===== src/rtl/assoc_buffer_pkg.sv =====
// rtl/assoc_buffer_pkg.sv - opcodes, FSM states and accept rule shared by the arbiter
// Contents: OP_* opcode constants, state_e FSM encoding, op_accepted() helper.
package assoc_buffer_pkg;

   localparam logic [1:0] OP_READ  = 2'b00;
   localparam logic [1:0] OP_WRITE = 2'b01;
   localparam logic [1:0] OP_INC   = 2'b10;
   localparam logic [1:0] OP_CLEAR = 2'b11;

   typedef enum logic [1:0] {
      ST_IDLE  = 2'b00,
      ST_ISSUE = 2'b01,
      ST_CHECK = 2'b10,
      ST_FLUSH = 2'b11
   } state_e;

   // Write only lands on a free entry; inc/clear only act on a valid one.
   function automatic logic op_accepted(input logic [1:0] op, input logic valid);
      case (op)
         OP_WRITE:         return !valid;
         OP_INC, OP_CLEAR: return valid;
         default:          return 1'b1;
      endcase
   endfunction

endpackage


===== src/rtl/assoc_buffer_arbiter_rr_picker.sv =====
// rtl/assoc_buffer_arbiter_rr_picker.sv - combinational round-robin winner select
// Ports: req_i (request levels), last_i (previous winner), win_o (one-hot winner),
//        idx_o (encoded winner). win_o is all-zero when no request is pending.
module rr_picker #(
   parameter int N_REQ = 4,
   parameter int IDX_W = $clog2(N_REQ)
) (
   input  logic [N_REQ-1:0] req_i,
   input  logic [IDX_W-1:0] last_i,
   output logic [N_REQ-1:0] win_o,
   output logic [IDX_W-1:0] idx_o
);

   logic             found;
   logic [IDX_W-1:0] cand;

   // Search starts just after the previous winner and wraps, so the
   // previous winner is considered last.
   always_comb begin
      win_o = '0;
      idx_o = '0;
      found = 1'b0;
      cand  = '0;
      for (int i = 1; i <= N_REQ; i++) begin
         cand = IDX_W'((int'(last_i) + i) % N_REQ);
         if (!found && req_i[cand]) begin
            found       = 1'b1;
            win_o[cand] = 1'b1;
            idx_o       = cand;
         end
      end
   end

endmodule


===== src/rtl/assoc_buffer_arbiter.sv =====
// rtl/assoc_buffer_arbiter.sv - round-robin command scheduler for one associative buffer
// Ports: clk_i, sync_reset_i (sync, active-high); req_i/op_i/addr_i/wdata_i packed
//        per-requester commands; gnt_o/done_o one-hot pulses; resp_data_o,
//        resp_valid_o, resp_ok_o response; flush_i sweep request; busy_o;
//        buf_* strobes/address/data to the buffer, buf_data_out_i/buf_valid_i back.
module assoc_buffer_arbiter
   import assoc_buffer_pkg::*;
#(
   parameter int N_REQ = 4,
   parameter int WIDTH = 8,
   parameter int SIZE  = 1
) (
   input  logic                   clk_i,
   input  logic                   sync_reset_i,
   input  logic [N_REQ-1:0]       req_i,
   input  logic [2*N_REQ-1:0]     op_i,
   input  logic [SIZE*N_REQ-1:0]  addr_i,
   input  logic [WIDTH*N_REQ-1:0] wdata_i,
   output logic [N_REQ-1:0]       gnt_o,
   output logic [N_REQ-1:0]       done_o,
   output logic [WIDTH-1:0]       resp_data_o,
   output logic                   resp_valid_o,
   output logic                   resp_ok_o,
   input  logic                   flush_i,
   output logic                   busy_o,
   output logic                   buf_write_o,
   output logic                   buf_inc_o,
   output logic                   buf_clear_o,
   output logic [SIZE-1:0]        buf_address_o,
   output logic [WIDTH-1:0]       buf_data_in_o,
   input  logic [WIDTH-1:0]       buf_data_out_i,
   input  logic                   buf_valid_i
);

   localparam int IDX_W = $clog2(N_REQ);

   state_e           state_q, state_d;
   logic [IDX_W-1:0] idx_q, idx_d, last_q, last_d;
   logic [1:0]       op_q, op_d;
   logic [SIZE-1:0]  addr_q, addr_d, cnt_q, cnt_d;
   logic [WIDTH-1:0] wdata_q, wdata_d;
   logic             ok_q, ok_d, flush_q, flush_d;

   logic [N_REQ-1:0] pick_win;
   logic [IDX_W-1:0] pick_idx;

   rr_picker #(.N_REQ(N_REQ), .IDX_W(IDX_W)) u_picker (
      .req_i  (req_i),
      .last_i (last_q),
      .win_o  (pick_win),
      .idx_o  (pick_idx)
   );

   always_ff @(posedge clk_i) begin
      if (sync_reset_i) begin
         state_q <= ST_IDLE;
         idx_q   <= '0;
         last_q  <= IDX_W'(N_REQ - 1);
         op_q    <= OP_READ;
         addr_q  <= '0;
         wdata_q <= '0;
         ok_q    <= 1'b0;
         flush_q <= 1'b0;
         cnt_q   <= '0;
      end else begin
         state_q <= state_d;
         idx_q   <= idx_d;
         last_q  <= last_d;
         op_q    <= op_d;
         addr_q  <= addr_d;
         wdata_q <= wdata_d;
         ok_q    <= ok_d;
         flush_q <= flush_d;
         cnt_q   <= cnt_d;
      end
   end

   always_comb begin
      state_d       = state_q;
      idx_d         = idx_q;
      last_d        = last_q;
      op_d          = op_q;
      addr_d        = addr_q;
      wdata_d       = wdata_q;
      ok_d          = ok_q;
      cnt_d         = cnt_q;
      // Pulses arriving at any time are merged into one pending sweep.
      flush_d       = flush_q | flush_i;
      gnt_o         = '0;
      done_o        = '0;
      resp_data_o   = '0;
      resp_valid_o  = 1'b0;
      resp_ok_o     = 1'b0;
      buf_write_o   = 1'b0;
      buf_inc_o     = 1'b0;
      buf_clear_o   = 1'b0;
      buf_address_o = '0;
      buf_data_in_o = '0;
      busy_o        = (state_q != ST_IDLE);

      case (state_q)
         ST_IDLE: begin
            if (flush_q || flush_i) begin
               state_d = ST_FLUSH;
               cnt_d   = '0;
            end else if (|pick_win) begin
               // Requests only reach registers here, never the buffer pins.
               idx_d   = pick_idx;
               op_d    = op_i[int'(pick_idx)*2 +: 2];
               addr_d  = addr_i[int'(pick_idx)*SIZE +: SIZE];
               wdata_d = wdata_i[int'(pick_idx)*WIDTH +: WIDTH];
               state_d = ST_ISSUE;
            end
         end
         ST_ISSUE: begin
            gnt_o[idx_q]  = 1'b1;
            buf_address_o = addr_q;
            buf_data_in_o = wdata_q;
            buf_write_o   = (op_q == OP_WRITE);
            buf_inc_o     = (op_q == OP_INC);
            buf_clear_o   = (op_q == OP_CLEAR);
            // buf_valid_i is the pre-update state here; it decides acceptance.
            ok_d          = op_accepted(op_q, buf_valid_i);
            last_d        = idx_q;
            state_d       = ST_CHECK;
         end
         ST_CHECK: begin
            buf_address_o = addr_q;
            done_o[idx_q] = 1'b1;
            resp_data_o   = buf_data_out_i;
            resp_valid_o  = buf_valid_i;
            resp_ok_o     = ok_q;
            state_d       = ST_IDLE;
         end
         ST_FLUSH: begin
            buf_address_o = cnt_q;
            buf_clear_o   = 1'b1;
            cnt_d         = cnt_q + SIZE'(1);
            if (cnt_q == '1) begin
               flush_d = flush_i;
               state_d = ST_IDLE;
            end
         end
         default: state_d = ST_IDLE;
      endcase

      // Reset silences every output in the same cycle, so an ISSUE or FLUSH
      // cut by reset drives no further strobe.
      if (sync_reset_i) begin
         gnt_o         = '0;
         done_o        = '0;
         resp_data_o   = '0;
         resp_valid_o  = 1'b0;
         resp_ok_o     = 1'b0;
         buf_write_o   = 1'b0;
         buf_inc_o     = 1'b0;
         buf_clear_o   = 1'b0;
         buf_address_o = '0;
         buf_data_in_o = '0;
         busy_o        = 1'b0;
      end
   end

endmodule


===== config.mk =====
export PLATFORM = asap7
export DESIGN_NAME = assoc_buffer_arbiter
export DESIGN_NICKNAME = d
export VERILOG_FILES = /design/src/rtl/assoc_buffer_pkg.sv /design/src/rtl/assoc_buffer_arbiter_rr_picker.sv /design/src/rtl/assoc_buffer_arbiter.sv
export SDC_FILE = /design/constraint.sdc
export NUM_CORES = 1
export LEC_CHECK = 0
export BUFFER_PORTS_ARGS = -buffer_cell BUFx4_ASAP7_75t_R
export CORE_MARGIN = 1
export CORE_UTILIZATION = 45
export CORNER = BC
export DETAILED_ROUTE_END_ITERATION = 16
export PLACE_DENSITY = 0.78
export SETUP_SLACK_MARGIN = 50.0
export SLEW_MARGIN = 20
export SYNTH_ARGS = -nofsm -noshare
export SYNTH_HDL_FRONTEND = slang
export SYNTH_SLANG_ARGS = --single-unit
export TNS_END_PERCENT = 20

===== constraint.sdc =====
# times in ps, capacitances in fF
create_clock -name clk_i -period 190 [get_ports clk_i]
set_clock_uncertainty 5 [all_clocks]
set_input_delay 9.5 -clock clk_i [delete_from_list [all_inputs] [get_ports clk_i]]
set_output_delay 9.5 -clock clk_i [all_outputs]
set_load 1 [all_outputs]

==> flow_metrics.tcl, run 1 <==
set metrics [dict create \
    path_class "reg -> reg" \
    min_period_over_period_pct 99.60 \
    min_period_ps 189.2 \
    grt-ovfl-total 0 \
    synth_cell_types 28 \
    clk_path_buf_depth 2 \
    yosysTopAreaCell "DFFHQNx1" \
    p_leak_uw 0.03015 \
    grt_pass1_wl_mm 1.190 \
    async_flop_share_pct 0 \
    gr-usage-all-layers_pct 9.266 \
    first_iter_violations 81 \
    vias 2792 \
    cts_tree "built" \
    clock-sinks 20 \
    synth_warnings 1 \
    slew_violations 0 \
    n_fill_cell 338 \
    dp_slack_ps -1.927 \
    clk_pin_slew_ps 28 \
    antenna_cells 0 \
    fin_ws_ps 0.7590 \
    rsz0062_at_grt "yes" \
    rows 28 \
    root_buffer "BUFx2" \
    powerDensity_nw_per_um2 14710 \
    viasPerCell 6.911 \
    max_freq_mhz 5284 \
    finalWirelength_um 766 \
    vdd_drop_max_mv 4.487 \
    syn_area_per_cell_um2 0.1133 \
    grt-busiest-layer "M2" \
    dieArea_um2 97.10 \
    synthesis.area_um2 27.76 \
    status "complete, no violations" \
    grt_max_degree 24 \
    syn_to_final_growth_pct 49.63 \
    die_height_um 9.854 \
    cap_viol_max_count 0 \
    route.detailed.drc 0 \
    p_total_uw 611.1 \
    die_w_um 9.854 \
    ys_seq_area_share_pct 21.01 \
    wl_per_cell_um 1.896 \
    grt_util_m3_pct 17.59 \
    crit_path_max_fanout 11 \
    grt_pass1_vias 2554 \
    setup_viol 0 \
    worstSetupStartpointType "flop" \
    final_net_count 409 \
    dp_hpwl_um 598 \
    m2_usage_pct 21.14 \
    synth_fp_nets 305 \
    cp.arrival_ps 220 \
    endpoint_kind "flop" \
    ys_ff_latch 20 \
    tightest_slew_ps 57.37 \
    portBuffers 90 \
    place_congestion 0.5303 \
    synth.top_cells.by_area "DFFHQNx1 21%, AND2x2 14%, OA211x2 12%, AO222x2 6.9%, AO21x1 6.0%" \
    drive_gt1_share_pct 70.69 \
    syn_inst 245 \
    synth_top_cell_area_share_pct 21.01 \
    h-tree-depth 1 \
    hold_class "in -> reg" \
    core_um2 58.79 \
    io_pins 91 \
    first_pass_iters 4 \
    insertion_delay_ps 35 \
    synthFlopType "DFFHQNx1" \
    start_util_pct 47.22 \
    slew_headroom_pct 82.07 \
    synth.most_common_cell "AND2x2" \
    grt_use_m4_pct 2.330 \
    drtAntennaViolNets 0 \
    hold_viol 0 \
    cts_buffers 3 \
    critPathRequiredTime_ps 221 \
    synth_common_cells "43 x AND2x2, 28 x INVx1, 28 x OA211x2, 20 x DFFHQNx1" \
]
[per-stage QoR]
step / instance area (um2) / hold slack, ps / setup TNS, ps / util [%] / cells
after floorplan: 27.91 / 17.64 / 0 / - / 245
after global placement: 38.20 / 25.96 / 0 / 64.98 / 381
after detailed placement: 38.20 / 25.96 / -9.500 / 64.98 / 381
after CTS: 40.63 / 0.9766 / 0 / 69.12 / 401
after global routing: 41.54 / 0.4678 / -11.81 / 70.66 / 404
final: 41.54 / 0.4773 / 0 / 70.66 / 404
[cells in the final DEF, fill, tap and decap left out, types with 4 or more instances in the layout]
cell type  instances
BUFx4             82
BUFx6f            14
BUFx2              6
AND2x2            39
AO222x2           11
OR3x1              5
AND3x4             4
AO221x2           10
AND3x1             8
DFFHQNx1          20
AND2x4             4
BUFx4f             6
OAI21x1            4
AO21x1            19
OA211x2           28
OA21x2            15
BUFx3             15
NOR2x1             8
INVx1             25
[routing by layer]
| layer | wire (um) | share of wire (%) | vias up |
|---|---|---|---|
| M1 | - | - | 1105 |
| M2 | 286 | 37 | 1429 |
| M3 | 345 | 45 | 210 |
| M4 | 84 | 11 | 48 |
| M5 | 50 | 6.5 | 0 |
| M6 | 0 | 0 | 0 |
| M7 | 0 | 0 | - |
[worst paths after layout]
kind	start	end	slack, ps	depth (start not counted)
worst max-delay path	last_q[0]$_SDFFE_PP1P_	wdata_q[6]$_SDFFE_PP0P_	0.8	6
worst min-delay path	wdata_i[26]	wdata_q[2]$_SDFFE_PP0P_	0.5	3
worst max register to register	last_q[0]$_SDFFE_PP1P_	wdata_q[6]$_SDFFE_PP0P_	0.8	6
worst min register to register	wdata_q[2]$_SDFFE_PP0P_	wdata_q[2]$_SDFFE_PP0P_	45	2
[cells by family (layout without fill, tap and decap cells)]
group                  after synthesis  after routing  synth area share (%)
AO/OA/AOI/OAI                       91             92                 39.81
buffers and inverters               51            152                 11.40
flip-flops                          20             20                 21.01
XOR/XNOR                             1              1                0.5777
AND/OR/NAND/NOR                     82             83                 27.21
[state kept, by name (all words and copies together), names as in the netlist]
signal	count
wdata_q	8
idx_q	2
last_q	2
op_q	2
state_q	2
addr_q	1
cnt_q	1
flush_q	1
ok_q	1
[critical path, cell delays in order (launching register included)]
cell and delay [ps]:
DFFHQNx1 50, NAND2x1 10, BUFx3 17, OA211x2 28, OA211x2 34, OA21x2 19, AO221x2 25
[cell type report]
cell class	instances	area, um2	area share (%)
multi-input combinational	176	19.80	47.67
timing repair buffer	120	12.64	30.43
sequential	20	5.832	14.04
tap	56	1.633	3.931
inverter	28	1.341	3.229
clock buffer	3	0.2187	0.5265
clock inverter	1	0.07290	0.1755
[timing repair]
item	4_1_cts	5_1_grt
pin swaps	5	9
cloned	2	1
hold endpoints to repair	4	0
hold buffers	3	0
setup endpoints to repair	48	48
setup buffers	11	2
gates resized for setup	16	24
[power by group]
part	internal, uW	switching [uW]
registers	183	11.8
clock network	24.6	55.0
logic	201	136
total	408	203
Power figures use the tool's default switching activity.
==> run 2, diff against run 1 <==
--- a/config.mk
+++ b/config.mk
@@ -6,11 +6,12 @@
 export NUM_CORES = 1
 export LEC_CHECK = 0
 export BUFFER_PORTS_ARGS = -buffer_cell BUFx4_ASAP7_75t_R
+export CAP_MARGIN = 40
 export CORE_MARGIN = 1
-export CORE_UTILIZATION = 45
+export CORE_UTILIZATION = 40
 export CORNER = BC
 export DETAILED_ROUTE_END_ITERATION = 16
-export PLACE_DENSITY = 0.78
+export PLACE_DENSITY = 0.71
 export SETUP_SLACK_MARGIN = 50.0
 export SLEW_MARGIN = 20
 export SYNTH_ARGS = -nofsm -noshare
==> flow_metrics.tcl, run 2 (synthesis gave the netlist of run 1 again) <==
set metrics [dict create \
    hold_viol 0 \
    vdd_drop_max_mv 4.100 \
    dp_slack_ps -4.852 \
    wl_per_cell_um 2.012 \
    min_period_over_period_pct 97.82 \
    powerDensity_nw_per_um2 14540 \
    die_w_um 10.33 \
    fin_util_pct 63.05 \
    first_iter_violations 109 \
    syn_to_final_growth_pct 52.00 \
    start_util_pct 41.48 \
    slew_violations 0 \
    p_leak_uw 0.03112 \
    die_height_um 10.33 \
    drtAntennaViolNets 0 \
    first_pass_iters 4 \
    core_um2 66.92 \
    min_period_ps 185.9 \
    setup_viol 0 \
    slew_headroom_pct 79.10 \
    clk_path_buf_depth 2 \
    route.detailed.drc 0 \
    p_total_uw 613.4 \
    cts_tree "built" \
    status "complete, no violations" \
    n_fill_cell 376 \
    fin_ws_ps 4.148 \
    cap_viol_max_count 0 \
    endpoint_kind "flop" \
    dieArea_um2 106.7 \
    path_class "reg -> reg" \
    max_freq_mhz 5381 \
    dp_hpwl_um 614.8 \
    place_congestion 0.5529 \
    gr-usage-all-layers_pct 8.995 \
    regMostFlops "wdata_q" \
    crit_path_max_fanout 11 \
    vias 2890 \
    grt_max_degree 24 \
    hold_class "in -> reg" \
    clk_pin_slew_ps 28 \
    register_area_um2 5.832 \
    layout_commonest_cell "BUFx4" \
    grt_pass1_wl_mm 1.259 \
    largest_register_ffs 8 \
    antenna_cells 0 \
    cts_buffers 3 \
    grt-ovfl-total 0 \
    clock-sinks 20 \
    finalWirelength_um 821 \
    root_buffer "BUFx2" \
    io_pins 91 \
    portBuffers 90 \
    insertion_delay_ps 34 \
    grt_pass1_vias 2575 \
    worstSetupStartpointType "flop" \
    critPathRequiredTime_ps 221 \
    h-tree-depth 1 \
    viasPerCell 7.083 \
    drive_gt1_share_pct 70.98 \
    cp.arrival_ps 217 \
    rsz0062_at_grt "yes" \
    tightest_slew_ps 66.89 \
    final_cell_mix "71 x BUFx4, 33 x AND2x2, 28 x OA211x2" \
    rows 30 \
    final_net_count 409 \
    multi_input_area_um2 20.21 \
]
==> run 2: path summary, 6_finish.rpt <==
kind                                              start                      end  slack (ps)  cells after the start
worst min register to register  wdata_q[2]$_SDFFE_PP0P_  wdata_q[2]$_SDFFE_PP0P_          46                      2
worst max-delay path             last_q[0]$_SDFFE_PP1P_      addr_q$_SDFFE_PP0P_           4                      6
worst max register to register   last_q[0]$_SDFFE_PP1P_      addr_q$_SDFFE_PP0P_           4                      6
worst min-delay path                        wdata_i[24]  wdata_q[0]$_SDFFE_PP0P_           3                      3
==> run 2: final cells by class <==
cell class	instances	share of cell area [%]
Clock inverter	1	0.1728
Timing Repair Buffer	120	30.37
Inverter	28	3.075
Sequential cell	20	13.82
Tap cell	60	4.147
Multi-Input combinational cell	176	47.89
Clock buffer	3	0.5183
==> run 2: power by group <==
part	switching (uW)	total [uW]	leakage, uW	internal [uW]
clock network	53.6	78.2	0.000179	24.6
logic	141	340	0.0277	200
registers	12.2	195	0.00319	183
==> run 2: worst max-delay path, stage by stage (launching register included) <==
cell	delay, ps
DFFHQNx1	50
NAND2x1	12
OA211x2	35
BUFx6f	18
OA211x2	23
OA21x2	18
AO221x2	25
==> run 2: timing repair <==
action	in CTS	in global routing
pin swaps	5	32
resized for setup	22	41
hold buffers	2	0
endpoints found under the hold margin	3	0
setup buffers	6	3
gates cloned	3	1
setup endpoints to repair	46	48
==> run 2: metrics by stage <==
step | hold WS [ps] | area [um2] | cells | setup TNS [ps]
CTS | 2.597 | 40.63 | 404 | 0
global route | 1.291 | 42.19 | 408 | -0.3666
global placement | 37.10 | 38.43 | 389 | -2.127
detailed placement | 38.19 | 38.43 | 389 | -36.92
floorplan | 17.64 | 27.91 | 245 | 0
finish | 2.916 | 42.19 | 408 | 0
==> run 2: layer usage <==
layer	GRT usage, %	vias to the layer above	routed length (um)	share of wire, %
M1	-	1105	-	-
M2	21.51	1504	315	38
M3	16.29	235	366	45
M4	2.433	46	93	11
M5	3.621	0	46	5.6
M6	0	0	0	0
M7	0	-	0	0
==> run 3, diff against run 2 <==
--- a/config.mk
+++ b/config.mk
@@ -7,12 +7,14 @@
 export LEC_CHECK = 0
 export BUFFER_PORTS_ARGS = -buffer_cell BUFx4_ASAP7_75t_R
 export CAP_MARGIN = 40
+export CORE_ASPECT_RATIO = 1.75
 export CORE_MARGIN = 1
 export CORE_UTILIZATION = 40
 export CORNER = BC
 export DETAILED_ROUTE_END_ITERATION = 16
-export PLACE_DENSITY = 0.71
+export PLACE_DENSITY_LB_ADDON = 0.12
 export SETUP_SLACK_MARGIN = 50.0
+export SKIP_LAST_GASP = 1
 export SLEW_MARGIN = 20
 export SYNTH_ARGS = -nofsm -noshare
 export SYNTH_HDL_FRONTEND = slang
==> flow_metrics.tcl, run 3 (synthesis gave the netlist of run 1 again) <==
set metrics [dict create \
    endpoint_kind "flop" \
    finalWirelength_um 809 \
    start_util_pct 41.03 \
    m2_length_um 274 \
    critPathRequiredTime_ps 223 \
    p_leak_uw 0.03066 \
    clock-sinks 20 \
    p_total_uw 648.5 \
    slew_headroom_pct 77.57 \
    n_fill_cell 375 \
    drtAntennaViolNets 0 \
    root_buffer "BUFx4" \
    crit_chain "NAND2x1 > OA211x2 > BUFx6f > OA211x2 > OA21x2 > AO221x2" \
    rsz0062_at_grt "yes" \
    register_area_um2 5.832 \
    path_class "reg -> reg" \
    hold_viol 0 \
    clk_pin_slew_ps 17 \
    dp_hpwl_um 626.7 \
    antenna_cells 0 \
    worstSetupStartpointType "flop" \
    portBuffers 90 \
    gr-usage-all-layers_pct 8.954 \
    cap_viol_max_count 0 \
    largest_register_ffs 8 \
    place_congestion 0.5126 \
    cts_buffers 3 \
    dp_slack_ps -4.404 \
    cp.arrival_ps 219 \
    syn_to_final_growth_pct 54.83 \
    insertion_delay_ps 39 \
    layout_commonest_cell "BUFx4" \
    route.detailed.drc 0 \
    grt_pass1_vias 2628 \
    hold_class "in -> reg" \
    core_um2 67.65 \
    min_period_over_period_pct 98.03 \
    setup_viol 0 \
    crit_top_cell "OA211x2" \
    critPathTopFamily "compound AO/OA/AOI/OAI gates" \
    vias 2739 \
    multi_input_area_um2 19.81 \
    status "complete, no violations" \
    min_period_ps 186.3 \
    final_cell_mix "85 x BUFx4, 39 x AND2x2, 28 x OA211x2" \
    final_net_count 415 \
    tightest_slew_ps 71.78 \
    die_height_um 13.02 \
    fin_ws_ps 3.740 \
    regMostFlops "wdata_q" \
    clk_path_buf_depth 2 \
    tns_ps 0 \
    vdd_drop_max_mv 3.792 \
    slew_violations 0 \
    fin_util_pct 63.53 \
    route.m3.wl_um 425 \
    h-tree-depth 1 \
    grt_max_degree 24 \
    viasPerCell 6.311 \
    io_pins 91 \
    grt_pass1_wl_mm 1.232 \
    dieArea_um2 108.0 \
    slowest_stage "DFFHQNx1" \
    wl_per_cell_um 1.864 \
    first_pass_iters 4 \
    drive_gt1_share_pct 70.34 \
    first_iter_violations 55 \
    die_w_um 8.297 \
    crit_path_max_fanout 9 \
    powerDensity_nw_per_um2 15090 \
    crit_buf_inv 1 \
    rows 40 \
    stdcell_count 434 \
    grt-ovfl-total 0 \
    max_freq_mhz 5369 \
    slowest_delay_ps 48 \
    wl_m4_um 69 \
    cts_tree "built" \
    placed_cells 410 \
]
## run 3: layout make-up
cell class / count / area share (%)
Timing Repair Buffer: 125 / 30.73
Multi-Input combinational cell: 177 / 46.10
Clock buffer: 4 / 0.9837
Tap cell: 80 / 5.427
Sequential cell: 20 / 13.57
Inverter: 28 / 3.189
## run 3: timing repair
item	4_1_cts	5_1_grt
setup endpoints to repair	48	49
setup buffers	9	3
hold endpoints to repair	5	0
pin swaps	7	2
hold buffers	4	0
cloned	3	1
gates resized for setup	31	10
## run 3: worst paths after layout
kind	start	end	slack, ps	depth (start not counted)
worst max register to register	last_q[0]$_SDFFE_PP1P_	op_q[0]$_SDFFE_PP0P_	4	6
worst min-delay path	wdata_i[24]	wdata_q[0]$_SDFFE_PP0P_	0.7	3
worst min register to register	wdata_q[2]$_SDFFE_PP0P_	wdata_q[2]$_SDFFE_PP0P_	45	2
worst max-delay path	last_q[0]$_SDFFE_PP1P_	op_q[0]$_SDFFE_PP0P_	4	6
## run 3: metrics by stage
step | cell area [um2] | hold slack (ps)
5_1_grt | 42.98 | 0.02014
3_3_place_gp | 39.45 | 25.70
6_report | 42.98 | 0.7187
4_1_cts | 42.33 | 0.7909
2_1_floorplan | 27.91 | 17.64
3_5_place_dp | 39.45 | 25.59
## run 3: worst min-delay path: stages
cell and delay, ps:
BUFx4 15, AO21x1 14, AO221x2 18
## run 3: power by group
part           leakage [uW]  total, uW  switching, uW  internal (uW)
logic                0.0272        352            141            211
registers           0.00319        195           11.5            183
clock network      0.000315        102           51.3           50.7
## run 3: per-layer routing
layer / global-route usage [%] / vias up / share of wire [%]
M1: - / 1119 / -
M2: 17.64 / 1407 / 34
M3: 20.32 / 171 / 53
M4: 1.873 / 42 / 8.5
M5: 3.343 / 0 / 4.9
M6: 0 / 0 / 0
M7: 0 / - / 0
